===== src/rtl/alu_arbiter_pkg.sv =====
`default_nettype none
// ============================================================================
// Module      : alu_arbiter_pkg
// Description : Shared constants for the ALU arbiter: ALU control codes,
//               word constants, arbiter FSM state encodings and an op-code
//               legality helper.
// Revision    : 1.0 - initial release
// ============================================================================
package alu_arbiter_pkg;

  // ALU control codes
  localparam logic [2:0] ALU_AND = 3'b000;
  localparam logic [2:0] ALU_OR  = 3'b001;
  localparam logic [2:0] ALU_ADD = 3'b010;
  localparam logic [2:0] ALU_OFF = 3'b011;
  localparam logic [2:0] ALU_SUB = 3'b110;
  localparam logic [2:0] ALU_SLT = 3'b111;

  // Word constants
  localparam logic [31:0] WORD_ZERO = 32'h0000_0000;
  localparam logic [31:0] WORD_ONE  = 32'h0000_0001;
  localparam logic [31:0] Z         = 32'hzzzz_zzzz;

  // Arbiter FSM state encodings
  typedef enum logic [1:0] {
    ARB_IDLE = 2'b00,
    ARB_EXEC = 2'b01,
    ARB_RESP = 2'b10
  } arb_state_e;

  // True for the five codes the ALU actually implements
  function automatic logic alu_op_legal(input logic [2:0] op);
    logic legal;
    case (op)
      ALU_AND, ALU_OR, ALU_ADD, ALU_SUB, ALU_SLT: legal = 1'b1;
      default:                                   legal = 1'b0;
    endcase
    return legal;
  endfunction

endpackage
`default_nettype wire


===== src/rtl/alu.sv =====
`default_nettype none
// ============================================================================
// Module      : alu
// Description : Combinational 32-bit ALU (AND, OR, ADD, SUB, signed SLT)
//               with a zero flag. Unsupported control codes produce zero.
// Revision    : 1.0 - initial release
// ============================================================================
module alu #(
  parameter int WIDTH = 32
) (
  input  logic [2:0]       ctrl,
  input  logic [WIDTH-1:0] a,
  input  logic [WIDTH-1:0] b,
  output logic [WIDTH-1:0] y,
  output logic             zero
);
  import alu_arbiter_pkg::*;

  // Result select; ADD/SUB wrap, SLT compares as two's complement
  always_comb begin
    y = '0;
    case (ctrl)
      ALU_AND: y = a & b;
      ALU_OR:  y = a | b;
      ALU_ADD: y = a + b;
      ALU_SUB: y = a - b;
      ALU_SLT: y = ($signed(a) < $signed(b)) ? WORD_ONE : WORD_ZERO;
      default: y = '0;
    endcase
  end

  assign zero = (y == '0);

endmodule
`default_nettype wire


===== src/rtl/alu_arbiter.sv =====
`default_nettype none
// ============================================================================
// Module      : alu_arbiter
// Description : Shares one ALU between two requesters (0 = execute path,
//               1 = address/PC path). IDLE grants and latches one operation,
//               EXEC runs the ALU and captures the result, RESP pulses the
//               tagged response for one cycle.
//               Macro ALU_ARB_RR_EN: defined = round-robin arbitration,
//               undefined = fixed priority to requester 0.
// Revision    : 1.0 - initial release
// ============================================================================
module alu_arbiter #(
  parameter int WIDTH = 32
) (
  input  logic             clk,
  input  logic             rst,
  input  logic             r0_valid,
  output logic             r0_ready,
  input  logic [WIDTH-1:0] r0_a,
  input  logic [WIDTH-1:0] r0_b,
  input  logic [2:0]       r0_op,
  input  logic             r1_valid,
  output logic             r1_ready,
  input  logic [WIDTH-1:0] r1_a,
  input  logic [WIDTH-1:0] r1_b,
  input  logic [2:0]       r1_op,
  output logic             rsp_valid,
  output logic             rsp_id,
  output logic [WIDTH-1:0] rsp_y,
  output logic             rsp_zero,
  output logic             rsp_err,
  output logic             busy
);
  import alu_arbiter_pkg::*;

  // The datapath and its constants are 32-bit only
  generate
    if (WIDTH != 32) begin : g_width_check
      $error("alu_arbiter: only WIDTH = 32 is supported");
    end
  endgenerate

  arb_state_e       state;
  logic [WIDTH-1:0] lat_a;
  logic [WIDTH-1:0] lat_b;
  logic [2:0]       lat_op;
  logic             lat_id;

  logic             grant0;
  logic             grant1;
  logic             in_idle;
  logic             accept;

  logic [2:0]       alu_ctrl;
  logic [WIDTH-1:0] alu_a;
  logic [WIDTH-1:0] alu_b;
  logic [WIDTH-1:0] alu_y;
  logic             alu_zero;
  logic             op_legal;

`ifdef ALU_ARB_RR_EN
  // Pointer high means requester 1 wins a tie
  logic rr_ptr;

  assign grant1 = r1_valid && (!r0_valid || rr_ptr);

  // After each grant, favour the requester that was not served
  always_ff @(posedge clk) begin
    if (rst) begin
      rr_ptr <= 1'b0;
    end else if (accept) begin
      rr_ptr <= !grant1;
    end
  end
`else
  // Requester 1 only gets through when requester 0 is idle
  assign grant1 = r1_valid && !r0_valid;
`endif

  assign grant0  = r0_valid && !grant1;

  // Ready only in IDLE outside reset, and only to the winner
  assign in_idle  = (state == ARB_IDLE) && !rst;
  assign r0_ready = in_idle && grant0;
  assign r1_ready = in_idle && grant1;
  assign accept   = in_idle && (grant0 || grant1);

  // The ALU sees the latched operation only in EXEC; elsewhere it is parked
  always_comb begin
    alu_ctrl = ALU_OFF;
    alu_a    = '0;
    alu_b    = '0;
    if (state == ARB_EXEC) begin
      alu_ctrl = lat_op;
      alu_a    = lat_a;
      alu_b    = lat_b;
    end
  end

  // Legality is decided here, so an illegal code never lets ALU output through
  assign op_legal = alu_op_legal(lat_op);

  alu #(
    .WIDTH (WIDTH)
  ) u_alu (
    .ctrl (alu_ctrl),
    .a    (alu_a),
    .b    (alu_b),
    .y    (alu_y),
    .zero (alu_zero)
  );

  // Arbiter FSM: latch on handshake, capture result in EXEC, pulse in RESP
  always_ff @(posedge clk) begin
    if (rst) begin
      state     <= ARB_IDLE;
      busy      <= 1'b0;
      lat_a     <= '0;
      lat_b     <= '0;
      lat_op    <= ALU_OFF;
      lat_id    <= 1'b0;
      rsp_valid <= 1'b0;
      rsp_id    <= 1'b0;
      rsp_y     <= '0;
      rsp_zero  <= 1'b0;
      rsp_err   <= 1'b0;
    end else begin
      case (state)
        ARB_IDLE: begin
          if (accept) begin
            lat_a  <= grant1 ? r1_a  : r0_a;
            lat_b  <= grant1 ? r1_b  : r0_b;
            lat_op <= grant1 ? r1_op : r0_op;
            lat_id <= grant1;
            busy   <= 1'b1;
            state  <= ARB_EXEC;
          end
        end
        ARB_EXEC: begin
          if (op_legal) begin
            rsp_y    <= alu_y;
            rsp_zero <= alu_zero;
            rsp_err  <= 1'b0;
          end else begin
            rsp_y    <= WORD_ZERO;
            rsp_zero <= 1'b0;
            rsp_err  <= 1'b1;
          end
          rsp_id    <= lat_id;
          rsp_valid <= 1'b1;
          busy      <= 1'b1;
          state     <= ARB_RESP;
        end
        ARB_RESP: begin
          rsp_valid <= 1'b0;
          busy      <= 1'b0;
          state     <= ARB_IDLE;
        end
        default: begin
          rsp_valid <= 1'b0;
          busy      <= 1'b0;
          state     <= ARB_IDLE;
        end
      endcase
    end
  end

endmodule
`default_nettype wire


===== config.mk =====
export PLATFORM = ihp-sg13g2
export DESIGN_NAME = alu_arbiter
export DESIGN_NICKNAME = d
export VERILOG_FILES = /design/src/rtl/alu_arbiter_pkg.sv /design/src/rtl/alu.sv /design/src/rtl/alu_arbiter.sv
export SDC_FILE = /design/constraint.sdc
export NUM_CORES = 1
export LEC_CHECK = 0
export ABC_AREA = 1
export BUFFER_PORTS_ARGS = -buffer_cell sg13g2_buf_2
export CAP_MARGIN = 20
export CORE_MARGIN = 24
export CORE_UTILIZATION = 52
export CTS_CLUSTER_DIAMETER = 120
export DETAILED_ROUTE_END_ITERATION = 8
export PLACE_DENSITY = 0.82
export SETUP_SLACK_MARGIN = 0.3
export SYNTH_ARGS = -nofsm -noshare
export SYNTH_HDL_FRONTEND = slang
export SYNTH_SLANG_ARGS = --single-unit

===== constraint.sdc =====
create_clock -name clk -period 8.3 [get_ports clk]
set_input_delay 0.83 -clock clk [delete_from_list [all_inputs] [get_ports clk]]
set_output_delay 0.83 -clock clk [all_outputs]
set_load 0.01 [all_outputs]

==> results of run 1 <==
[layout by cell type, fill, tap and decap left out, drive strengths merged]
cell / instances
nand2: 217
o21ai: 114
nand3: 83
dfrbpq: 107
a21oi: 211
tiehi: 107
nand2b: 10
inv: 139
nand4: 2
nand3b: 3
nor2b: 79
buf: 292
nor4: 1
nor3: 52
a21o: 4
nor2: 105
and3: 11
and2: 1
xnor2: 3
a22oi: 33
[worst max-delay path: cells and delay by family, from the launching register on]
family                    cells  cell delay (ns)
buffers and inverters         4             0.54
and+or+nand+nor              44             2.72
DFF                           1             0.22
xor gates and xnor gates      1             0.11
AOI/OAI and AO/OA             2             0.21
[power by group through the flow]
| stage | clock network [mW] | registers, mW | logic, mW |
|---|---|---|---|
| after global routing | 0.473 | 0.770 | 0.282 |
| after detailed placement | 0 | 0.773 | 0.247 |
| after floorplan | 0 | 0.767 | 0.180 |
| after CTS | 0.452 | 0.767 | 0.249 |
| final | 0.445 | 0.767 | 0.252 |
| after global placement | 0 | 0.772 | 0.239 |
[layout make-up]
type,instances,area [µm²]
multi-input combinational,929,8410
tie,107,777
clock buffer,17,749
clock inverter,5,27.2
sequential,107,5240
inverter,134,753
fill,1557,10100
timing repair buffer,275,2320
[state kept, by name, indices dropped and copies added, names as in the netlist]
register and flops:
lat_id 1, rsp_err 1, lat_op 3, busy 1, rsp_zero 1, lat_a 32, state 2, rsp_valid 1
lat_b 32, rsp_y 32, rsp_id 1
[stage by stage]
step / worst slack, ns / hold slack [ns] / utilization (%)
after floorplan: 5.10 / 0.291 / -
after global placement: 4.56 / 0.279 / 61.7
after detailed placement: 4.42 / 0.286 / 61.7
after CTS: 4.42 / 0.295 / 64.5
after global routing: 4.04 / 0.307 / 64.5
final: 4.37 / 0.290 / 64.5
[logic make-up (layout without fill, tap and decap cells)]
kind of cell           after synthesis  count (layout)  share of synthesized area, %
XOR/XNOR                             3               3                         0.288
buffers and inverters              210             431                          9.54
flip-flops                         107             107                          34.7
AO/OA/AOI/OAI                      362             362                          22.5
AND/OR/NAND/NOR                    564             564                          33.0
other                                1             107                        0.0481
[per-layer routing]
layer   vias to the layer above  GRT usage (%)
Metal5                        -              0
Metal4                        6          0.276
Metal3                      280           15.7
Metal2                     4011           24.9
Metal1                     4769              -
[how the worst max path moves through the flow]
stage          slack (ns)       end  cells after the start
6_report             4.37  rsp_zero                     51
2_1_floorplan        5.10  rsp_zero                     46
3_5_place_dp         4.42  rsp_zero                     51
3_3_place_gp         4.56  rsp_zero                     51
4_1_cts              4.42  rsp_zero                     51
5_1_grt              4.04  rsp_zero                     51
==> results.py, run 1 <==
metrics = {
    "placement": {
        "routabilityCongestion": 0.548,
        "placed_area_um2": 17500,
        "dpl.cell_count": 1552,
        "hpwl_um": 29700,
        "io_buffers": 176,
    },
    "cts": {
        "cts_tree": "done",
        "numCtsBuffers": 17,
        "postCtsSetupRepairBufs": 0,
        "cts.sinks": 107,
        "root_buffer": "buf_8",
        "ctsLongestPathBuffers": 2,
        "cts_resized": 0,
        "cts.clk_slew.worst_paths_ns": 0.03,
        "h-tree-depth": 4,
        "clock_latency_ns": 0.31,
        "hold_buffers": 0,
    },
    "cells_and_area": {
        "area_delta_synth_final_pct": 21.0,
        "diodes": 0,
        "finish.net_count": 1709,
        "final_area_um2": 18300,
        "final_cells": 1574,
        "drive_above_1_share_pct": 19.8,
    },
    "power_and_ir_drop": {
        "fin_total_pwr_mw": 1.46,
        "vdd_drop_max_uv": 5680,
        "p_leak_nw": 719,
        "clockPowerShare_pct": 30.4,
        "switching_share_pct": 22.7,
        "p_switching_mw": 0.332,
        "p_int_mw": 1.13,
        "pwr-share-comb_pct": 17.2,
        "seqPwrFrac_pct": 52.4,
        "power.density_nw_per_um2": 80.1,
    },
    "logic_synthesis": {
        "synth_top_flop_cell": "dfrbpq_1",
        "yosysTopAreaCell": "dfrbpq_1",
        "synth_common_cells": "a21oi_1, inv_1, nand2_1",
        "synth_top_cell_area_share_pct": 34.7,
        "yosysWarningCount": 1,
        "synthCells": 1247,
        "synth-seq-cells": 107,
        "synth_most_common_cell": "a21oi_1",
        "synth_seq_area_share_pct": 34.7,
        "synth_area_leaders": "dfrbpq_1, a21oi_1, o21ai_1",
        "ys_types": 31,
        "syn_area_um2": 15100,
        "synth_area_per_cell_um2": 12.1,
    },
    "status": {
        "status": "complete, but fails checks",
        "violations": "max-fanout violations",
    },
    "drt": {
        "routed_via_density": 5.76,
        "top_layer": "Metal5",
        "drtIter0Drc": 534,
        "wl_metal2_um": 18700,
        "routed_wl_um": 35900,
        "vias": 9066,
        "route.metal4.wl_um": 1650,
        "firstDrtPassIters": 5,
        "drc_errors": 0,
        "wl_per_cell_um": 22.8,
        "drtAntennaViolNets": 0,
        "dr_wl_metal3_um": 15500,
    },
    "floorplan": {
        "io-pin-count": 177,
        "placementRows": 44,
        "die_area_um2": 47700,
        "die_w_um": 218,
        "die_h_um": 218,
        "tap_cells": 0,
        "coreArea_um2": 28300,
        "start_util_pct": 53.3,
    },
    "sta": {
        "period_share_pct": 47.4,
        "fmax_ghz": 0.254,
        "finalMaxSlewViolations": 0,
        "tns_ns": 0,
        "drv_fanout": 1,
        "setup_viol": 0,
        "rsz0062_at_grt": "no",
        "finalHoldViolCount": 0,
        "period_minus_slack_ns": 3.93,
        "tightestPinTransition_ns": 0.625,
        "skew_ns": 0.0163,
        "slew_headroom_pct": 75.1,
    },
    "global_route": {
        "grt_max_degree": 17,
        "grt_usage_pct": 9.97,
        "grt_pass1_wl_um": 56700,
        "antenna_found_initial": 0,
        "grt_pass1_vias": 9002,
        "overflow": 0,
    },
    "worst_hold_path": {
        "holdPathStages": 2,
        "min_to": "rsp_id",
        "hp-start": "rsp_id",
        "hold_class": "reg2reg",
    },
    "worst_setup_path": {
        "timing.rr.start": "state[1]",
        "rrSetupSlack_ns": 4.37,
        "worstRegToRegCells": 51,
        "timing.rr.end": "rsp_zero",
        "crit_top_cell": "nand2_2",
        "endpoint_kind": "flip-flop",
        "cp-start-kind": "flip-flop",
        "arrival_ns": 4.12,
        "crit_type": "reg2reg",
        "cp_max_fo": 8,
        "cp_slowest_cell": "dfrbpq_1",
        "startpoint": "state[1]",
        "cp_data_required_time_ns": 8.49,
        "critical_path.max_stage_delay_ns": 0.22,
    },
    "run": {
        "drv_cap": 0,
    },
}
No activity file was read; power rests on OpenSTA's default activity.
==> inputs of run 2 (changes only) <==
ABC_AREA = 0   (was 1)
PLACE_DENSITY = 0.8   (was 0.82)
clock period = 3.7 ns   (was 8.3 ns; I/O delays follow)
==> results.py, run 2 <==
metrics = {
    "drt": {
        "drc_errors": 0,
        "dr_wl_metal3_um": 21900,
        "firstDrtPassIters": 5,
        "drtAntennaViolNets": 0,
        "routed_wl_um": 49200,
        "wl_per_cell_um": 27.2,
        "drtIter0Drc": 837,
        "wl_metal2_um": 24100,
        "route.metal4.wl_um": 3100,
        "routed_via_density": 6.40,
        "vias": 11600,
    },
    "sta": {
        "tns_ns": 0,
        "skew_ns": 0.00921,
        "setup_slack_ns": 0.574,
        "fmax_ghz": 0.320,
        "finalHoldViolCount": 0,
        "finalMaxSlewViolations": 0,
        "setup_viol": 0,
        "period_share_pct": 84.5,
        "rsz0062_at_grt": "no",
        "drv_fanout": 1,
        "tightestPinTransition_ns": 0.462,
        "period_minus_slack_ns": 3.13,
        "slew_headroom_pct": 81.6,
    },
    "cts": {
        "cts.clk_slew.worst_paths_ns": 0.03,
        "root_buffer": "buf_8",
        "hold_buffers": 0,
        "cts.sinks": 107,
        "cts_tree": "done",
        "ctsLongestPathBuffers": 2,
        "numCtsBuffers": 17,
        "clock_latency_ns": 0.31,
        "h-tree-depth": 4,
        "postCtsSetupRepairBufs": 0,
        "cts_resized": 0,
    },
    "placement": {
        "placed_area_um2": 20800,
        "io_buffers": 176,
        "dpl.cell_count": 1786,
        "routabilityCongestion": 0.559,
        "hpwl_um": 41000,
        "post-place-ws_ns": 0.682,
    },
    "logic_synthesis": {
        "synth_top_cell_area_share_pct": 27.6,
        "synthCells": 1528,
        "ys_types": 38,
        "yosysWarningCount": 1,
        "syn_area_um2": 19000,
        "yosysTopAreaCell": "dfrbpq_1",
        "synth_seq_area_share_pct": 27.6,
        "synth_area_leaders": "dfrbpq_1, nor2_1, mux2_1",
        "synth_common_cells": "nor2_1, nand2_1, o21ai_1",
        "synth-seq-cells": 107,
        "synth_area_per_cell_um2": 12.4,
        "synth_most_common_cell": "nor2_1",
        "synth_top_flop_cell": "dfrbpq_1",
    },
    "cells_and_area": {
        "area_delta_synth_final_pct": 13.6,
        "final_cell_mix": "nor2_1, buf_2, nand2_1, buf_1, o21ai_1",
        "diodes": 0,
        "final_area_um2": 21600,
        "finish.net_count": 1943,
        "drive_above_1_share_pct": 11.5,
        "top_regs": "lat_a x32, lat_b x32, rsp_y x32",
        "final_cells": 1808,
        "final_common_cell": "nor2_1",
        "fin_util_pct": 61.0,
    },
    "worst_setup_path": {
        "crit_type": "reg2reg",
        "critical_path.max_stage_delay_ns": 0.32,
        "endpoint_kind": "flip-flop",
        "path_delay_family": "simple AND/OR/NAND/NOR gates",
        "path_buf_inv": 2,
        "cp_slowest_cell": "a221oi_1",
        "arrival_ns": 3.30,
        "worstPathCellList": "nor2b_1 -> buf_2 -> buf_1 -> o21ai_1 -> and2_1 -> a221oi_1 -> nand3_1 -> a21oi_2 -> or4_1 -> nand4_1 -> nor4_2 -> nand4_1 -> or4_1 -> o21ai_1",
        "rrSetupSlack_ns": 0.57,
        "cp_data_required_time_ns": 3.87,
        "cp-start-kind": "flip-flop",
        "cp_max_fo": 8,
    },
    "power_and_ir_drop": {
        "power.density_nw_per_um2": 169,
        "vdd_drop_max_uv": 5400,
        "p_leak_nw": 950,
    },
    "global_route": {
        "grt_usage_pct": 11.0,
        "grt_max_degree": 17,
        "overflow": 0,
        "grt_pass1_vias": 11200,
        "antenna_found_initial": 0,
        "grt_pass1_wl_um": 75300,
    },
    "floorplan": {
        "die_area_um2": 57200,
        "die_w_um": 239,
        "placementRows": 49,
        "io-pin-count": 177,
        "start_util_pct": 53.7,
        "die_h_um": 239,
        "tap_cells": 0,
        "coreArea_um2": 35400,
    },
    "status": {
        "violations": "max-fanout violations",
        "status": "complete, but fails checks",
    },
    "run": {
        "drv_cap": 0,
    },
    "worst_hold_path": {
        "hold_class": "in2reg",
    },
}
==> run 2: cell types whose count changed in the layout (fill, tap and decap cells not counted), sizes merged, moves of 35 or more <==
cell	change
a221oi	+35
nand3	-41
mux2	+77
nor2b	-47
nor2	+123
inv	-86
a21oi	-85
nor3	+67
nand2	-64
==> run 2: cell families (layout without fill, tap and decap cells) <==
logic type             Yosys count  after routing  share of synthesized area (%)
flip-flops                     107            107                           27.6
other                            1            107                         0.0382
XOR/XNOR                        49             49                           3.75
buffers and inverters          205            379                           9.39
AO/OA/AOI/OAI                  352            352                           18.9
AND/OR/NAND/NOR                737            737                           33.0
multiplexers                    77             77                           7.37
==> run 2: metal layers <==
metal | global-route usage (%) | vias to the layer above | share of wire [%]
Metal5 | 0 | - | 0.23
Metal3 | 17.9 | 534 | 44
Metal4 | 0.249 | 19 | 6.3
Metal1 | - | 5806 | -
Metal2 | 27.0 | 5208 | 49
==> run 2: power by group <==
part | total [mW] | switching [mW] | internal (mW)
Sequential | 1.75 | 0.0723 | 1.67
Combinational | 0.893 | 0.545 | 0.348
Clock | 0.998 | 0.345 | 0.652
==> run 2: cell type report <==
cell class / count / area [µm²]
clock buffer: 17 / 749
fill: 2000 / 13800
sequential: 107 / 5240
tie: 107 / 777
inverter: 48 / 263
multi-input combinational: 1215 / 12000
timing repair buffer: 309 / 2570
clock inverter: 5 / 27.2
==> run 2: final timing paths <==
path | start | end | cells past startpoint
worst min register to register | rsp_y[26] | rsp_y[26] | 2
worst max-delay path | state[0] | rsp_zero | 14
worst max register to register | state[0] | rsp_zero | 14
worst min-delay path | rst | rsp_y[2] | 2
==> run 2: through the flow <==
stage | power, mW | hold slack (ns)
after floorplan | 2.42 | 0.273
after global placement | 2.60 | 0.282
after detailed placement | 2.63 | 0.289
after CTS | 3.64 | 0.205
after global routing | 3.79 | 0.202
final | 3.64 | 0.243
==> inputs of run 3 (changes only) <==
PLACE_DENSITY = 0.83   (was 0.8)
clock period = 2.6 ns   (was 3.7 ns; I/O delays follow)
==> results.py, run 3 (same netlist as run 2, synthesis figures left out) <==
metrics = {
    "status": {
        "status": "complete, but fails checks",
        "violations": "max-fanout violations, negative setup slack",
    },
    "worst_setup_path": {
        "arrival_ns": 2.91,
        "crit_type": "reg2reg",
        "timing.rr.start": "lat_a[2]",
        "endpoint_kind": "flip-flop",
        "cp_slowest_cell": "or4_1",
        "cp_max_fo": 7,
        "worstPathCellList": "xor2_1 -> nor2_2 -> a221oi_1 -> buf_2 -> buf_1 -> nor2_2 -> a221oi_1 -> buf_2 -> a21o_2 -> a221oi_1 -> buf_1 -> nor4_2 -> a221oi_1 -> nor4_2 -> nand4_1 -> or4_1 -> o21ai_1",
        "crit_top_cell": "a221oi_1",
        "cp_data_required_time_ns": 2.78,
        "timing.rr.end": "rsp_zero",
        "cp-start-kind": "flip-flop",
        "worstRegToRegCells": 17,
        "rrSetupSlack_ns": -0.13,
        "critical_path.max_stage_delay_ns": 0.23,
    },
    "sta": {
        "setup_viol": 5,
        "skew_ns": 0.00773,
        "slew_headroom_pct": 85.5,
        "fin_hold_ws_ns": 0.127,
        "period_share_pct": 105,
        "fmax_ghz": 0.366,
        "rsz0062_at_grt": "yes",
        "drv_fanout": 1,
        "period_minus_slack_ns": 2.73,
        "setup_slack_ns": -0.134,
        "finalMaxSlewViolations": 0,
        "tightestPinTransition_ns": 0.363,
        "finalHoldViolCount": 0,
    },
    "cells_and_area": {
        "final_common_cell": "buf_1",
        "fin_util_pct": 67.7,
        "top_regs": "lat_a x32, lat_b x32, rsp_y x32",
        "final_cell_mix": "buf_1, buf_2, nor2_1, nand2_1, o21ai_1",
        "area_delta_synth_final_pct": 26.2,
        "diodes": 0,
        "drive_above_1_share_pct": 16.1,
        "finish.net_count": 2190,
        "final_area_um2": 24000,
    },
    "cts": {
        "clock_latency_ns": 0.31,
        "root_buffer": "buf_8",
        "cts_tree": "done",
        "numCtsBuffers": 17,
        "cts.clk_slew.worst_paths_ns": 0.03,
        "cts.sinks": 107,
        "h-tree-depth": 4,
        "hold_buffers": 0,
        "ctsLongestPathBuffers": 2,
    },
    "floorplan": {
        "die_h_um": 239,
        "die_w_um": 239,
        "tap_cells": 0,
        "start_util_pct": 53.7,
        "coreArea_um2": 35400,
        "placementRows": 49,
        "io-pin-count": 177,
        "die_area_um2": 57200,
    },
    "placement": {
        "hpwl_um": 42700,
        "placed_area_um2": 22200,
        "routabilityCongestion": 0.566,
        "post-place-ws_ns": -0.118,
        "io_buffers": 176,
    },
    "drt": {
        "dr_wl_metal3_um": 23200,
        "wl_per_cell_um": 26.1,
        "vias": 13100,
        "drtAntennaViolNets": 0,
        "routed_via_density": 6.34,
        "routed_wl_um": 53900,
        "drc_errors": 0,
        "drtIter0Drc": 1066,
        "route.metal4.wl_um": 5340,
        "wl_metal2_um": 25300,
        "firstDrtPassIters": 5,
    },
    "global_route": {
        "grt_max_degree": 17,
        "grt_pass1_vias": 12200,
        "grt_pass1_wl_um": 80800,
        "antenna_found_initial": 0,
        "overflow": 0,
        "grt_usage_pct": 11.9,
    },
    "power_and_ir_drop": {
        "fin_total_pwr_mw": 5.49,
        "p_leak_nw": 852,
        "vdd_drop_max_uv": 8730,
        "power.density_nw_per_um2": 229,
    },
    "run": {
        "drv_cap": 0,
    },
    "worst_hold_path": {
        "holdPathStages": 2,
        "hold_class": "in2reg",
        "hp-start": "rst",
        "min_to": "rsp_y[1]",
    },
}
-- run 3: changes by cell type in the layout (fill, tap and decap cells not counted), moves of 8 or more --
cell / delta
buf_1: +196
buf_2: +48
dfrbpq_1: -17
dfrbpq_2: +17
a21oi_1: -16
a21oi_2: +16
nor4_1: -8
nor4_2: +8
-- run 3: routing by layer --
| metal | part of all wire (%) | global-route usage [%] |
|---|---|---|
| Metal2 | 47 | 29.4 |
| Metal4 | 9.9 | 0.655 |
| Metal3 | 43 | 18.5 |
| Metal5 | 0.17 | 0 |
-- run 3: worst max-delay path, delay by kind of cell (launching register included) --
kind,cells,cell delay (ns)
AND/OR/NAND/NOR,6,0.82
flip-flops,1,0.20
AO/OA/AOI/OAI,6,0.89
buffers and inverters,4,0.51
XOR/XNOR,1,0.17
-- run 3: area by class of cell --
type / count / area, µm²
clock buffers: 26 / 815
flip-flops and latches: 107 / 5270
inverters: 48 / 265
repair buffers: 556 / 4580
multi-input cells: 1215 / 12200
tie cells: 107 / 777
clock inverters: 5 / 27.2
fillers: 1791 / 11400
-- run 3: how the worst max path moves through the flow --
| stage | to | from | slack (ns) | cells past startpoint |
|---|---|---|---|---|
| after floorplan | rsp_zero | lat_a[3] | 0.24 | 16 |
| after global placement | rsp_zero | lat_b[1] | -0.07 | 14 |
| after detailed placement | rsp_zero | lat_b[2] | -0.12 | 15 |
| after CTS | rsp_zero | lat_a[2] | -0.02 | 15 |
| after global routing | rsp_zero | lat_a[2] | -0.24 | 17 |
| final | rsp_zero | lat_a[2] | -0.13 | 17 |
-- run 3: timing repair --
action	in CTS	in global routing
pin swaps	38	44
resized for setup	29	58
endpoints found under the setup margin	12	14
setup buffers	41	36
-- run 3: stage by stage --
| stage | instances | TNS, ns |
|---|---|---|
| floorplan | 1634 | 0 |
| global placement | 1956 | -0.0697 |
| detailed placement | 1956 | -0.118 |
| CTS | 2028 | -0.0157 |
| global route | 2064 | -0.933 |
| finish | 2064 | -0.339 |
-- run 3: power by group --
part / internal [mW] / total, mW / switching, mW
Sequential: 2.39 / 2.49 / 0.104
Clock: 0.968 / 1.49 / 0.523
Combinational: 0.639 / 1.51 / 0.866
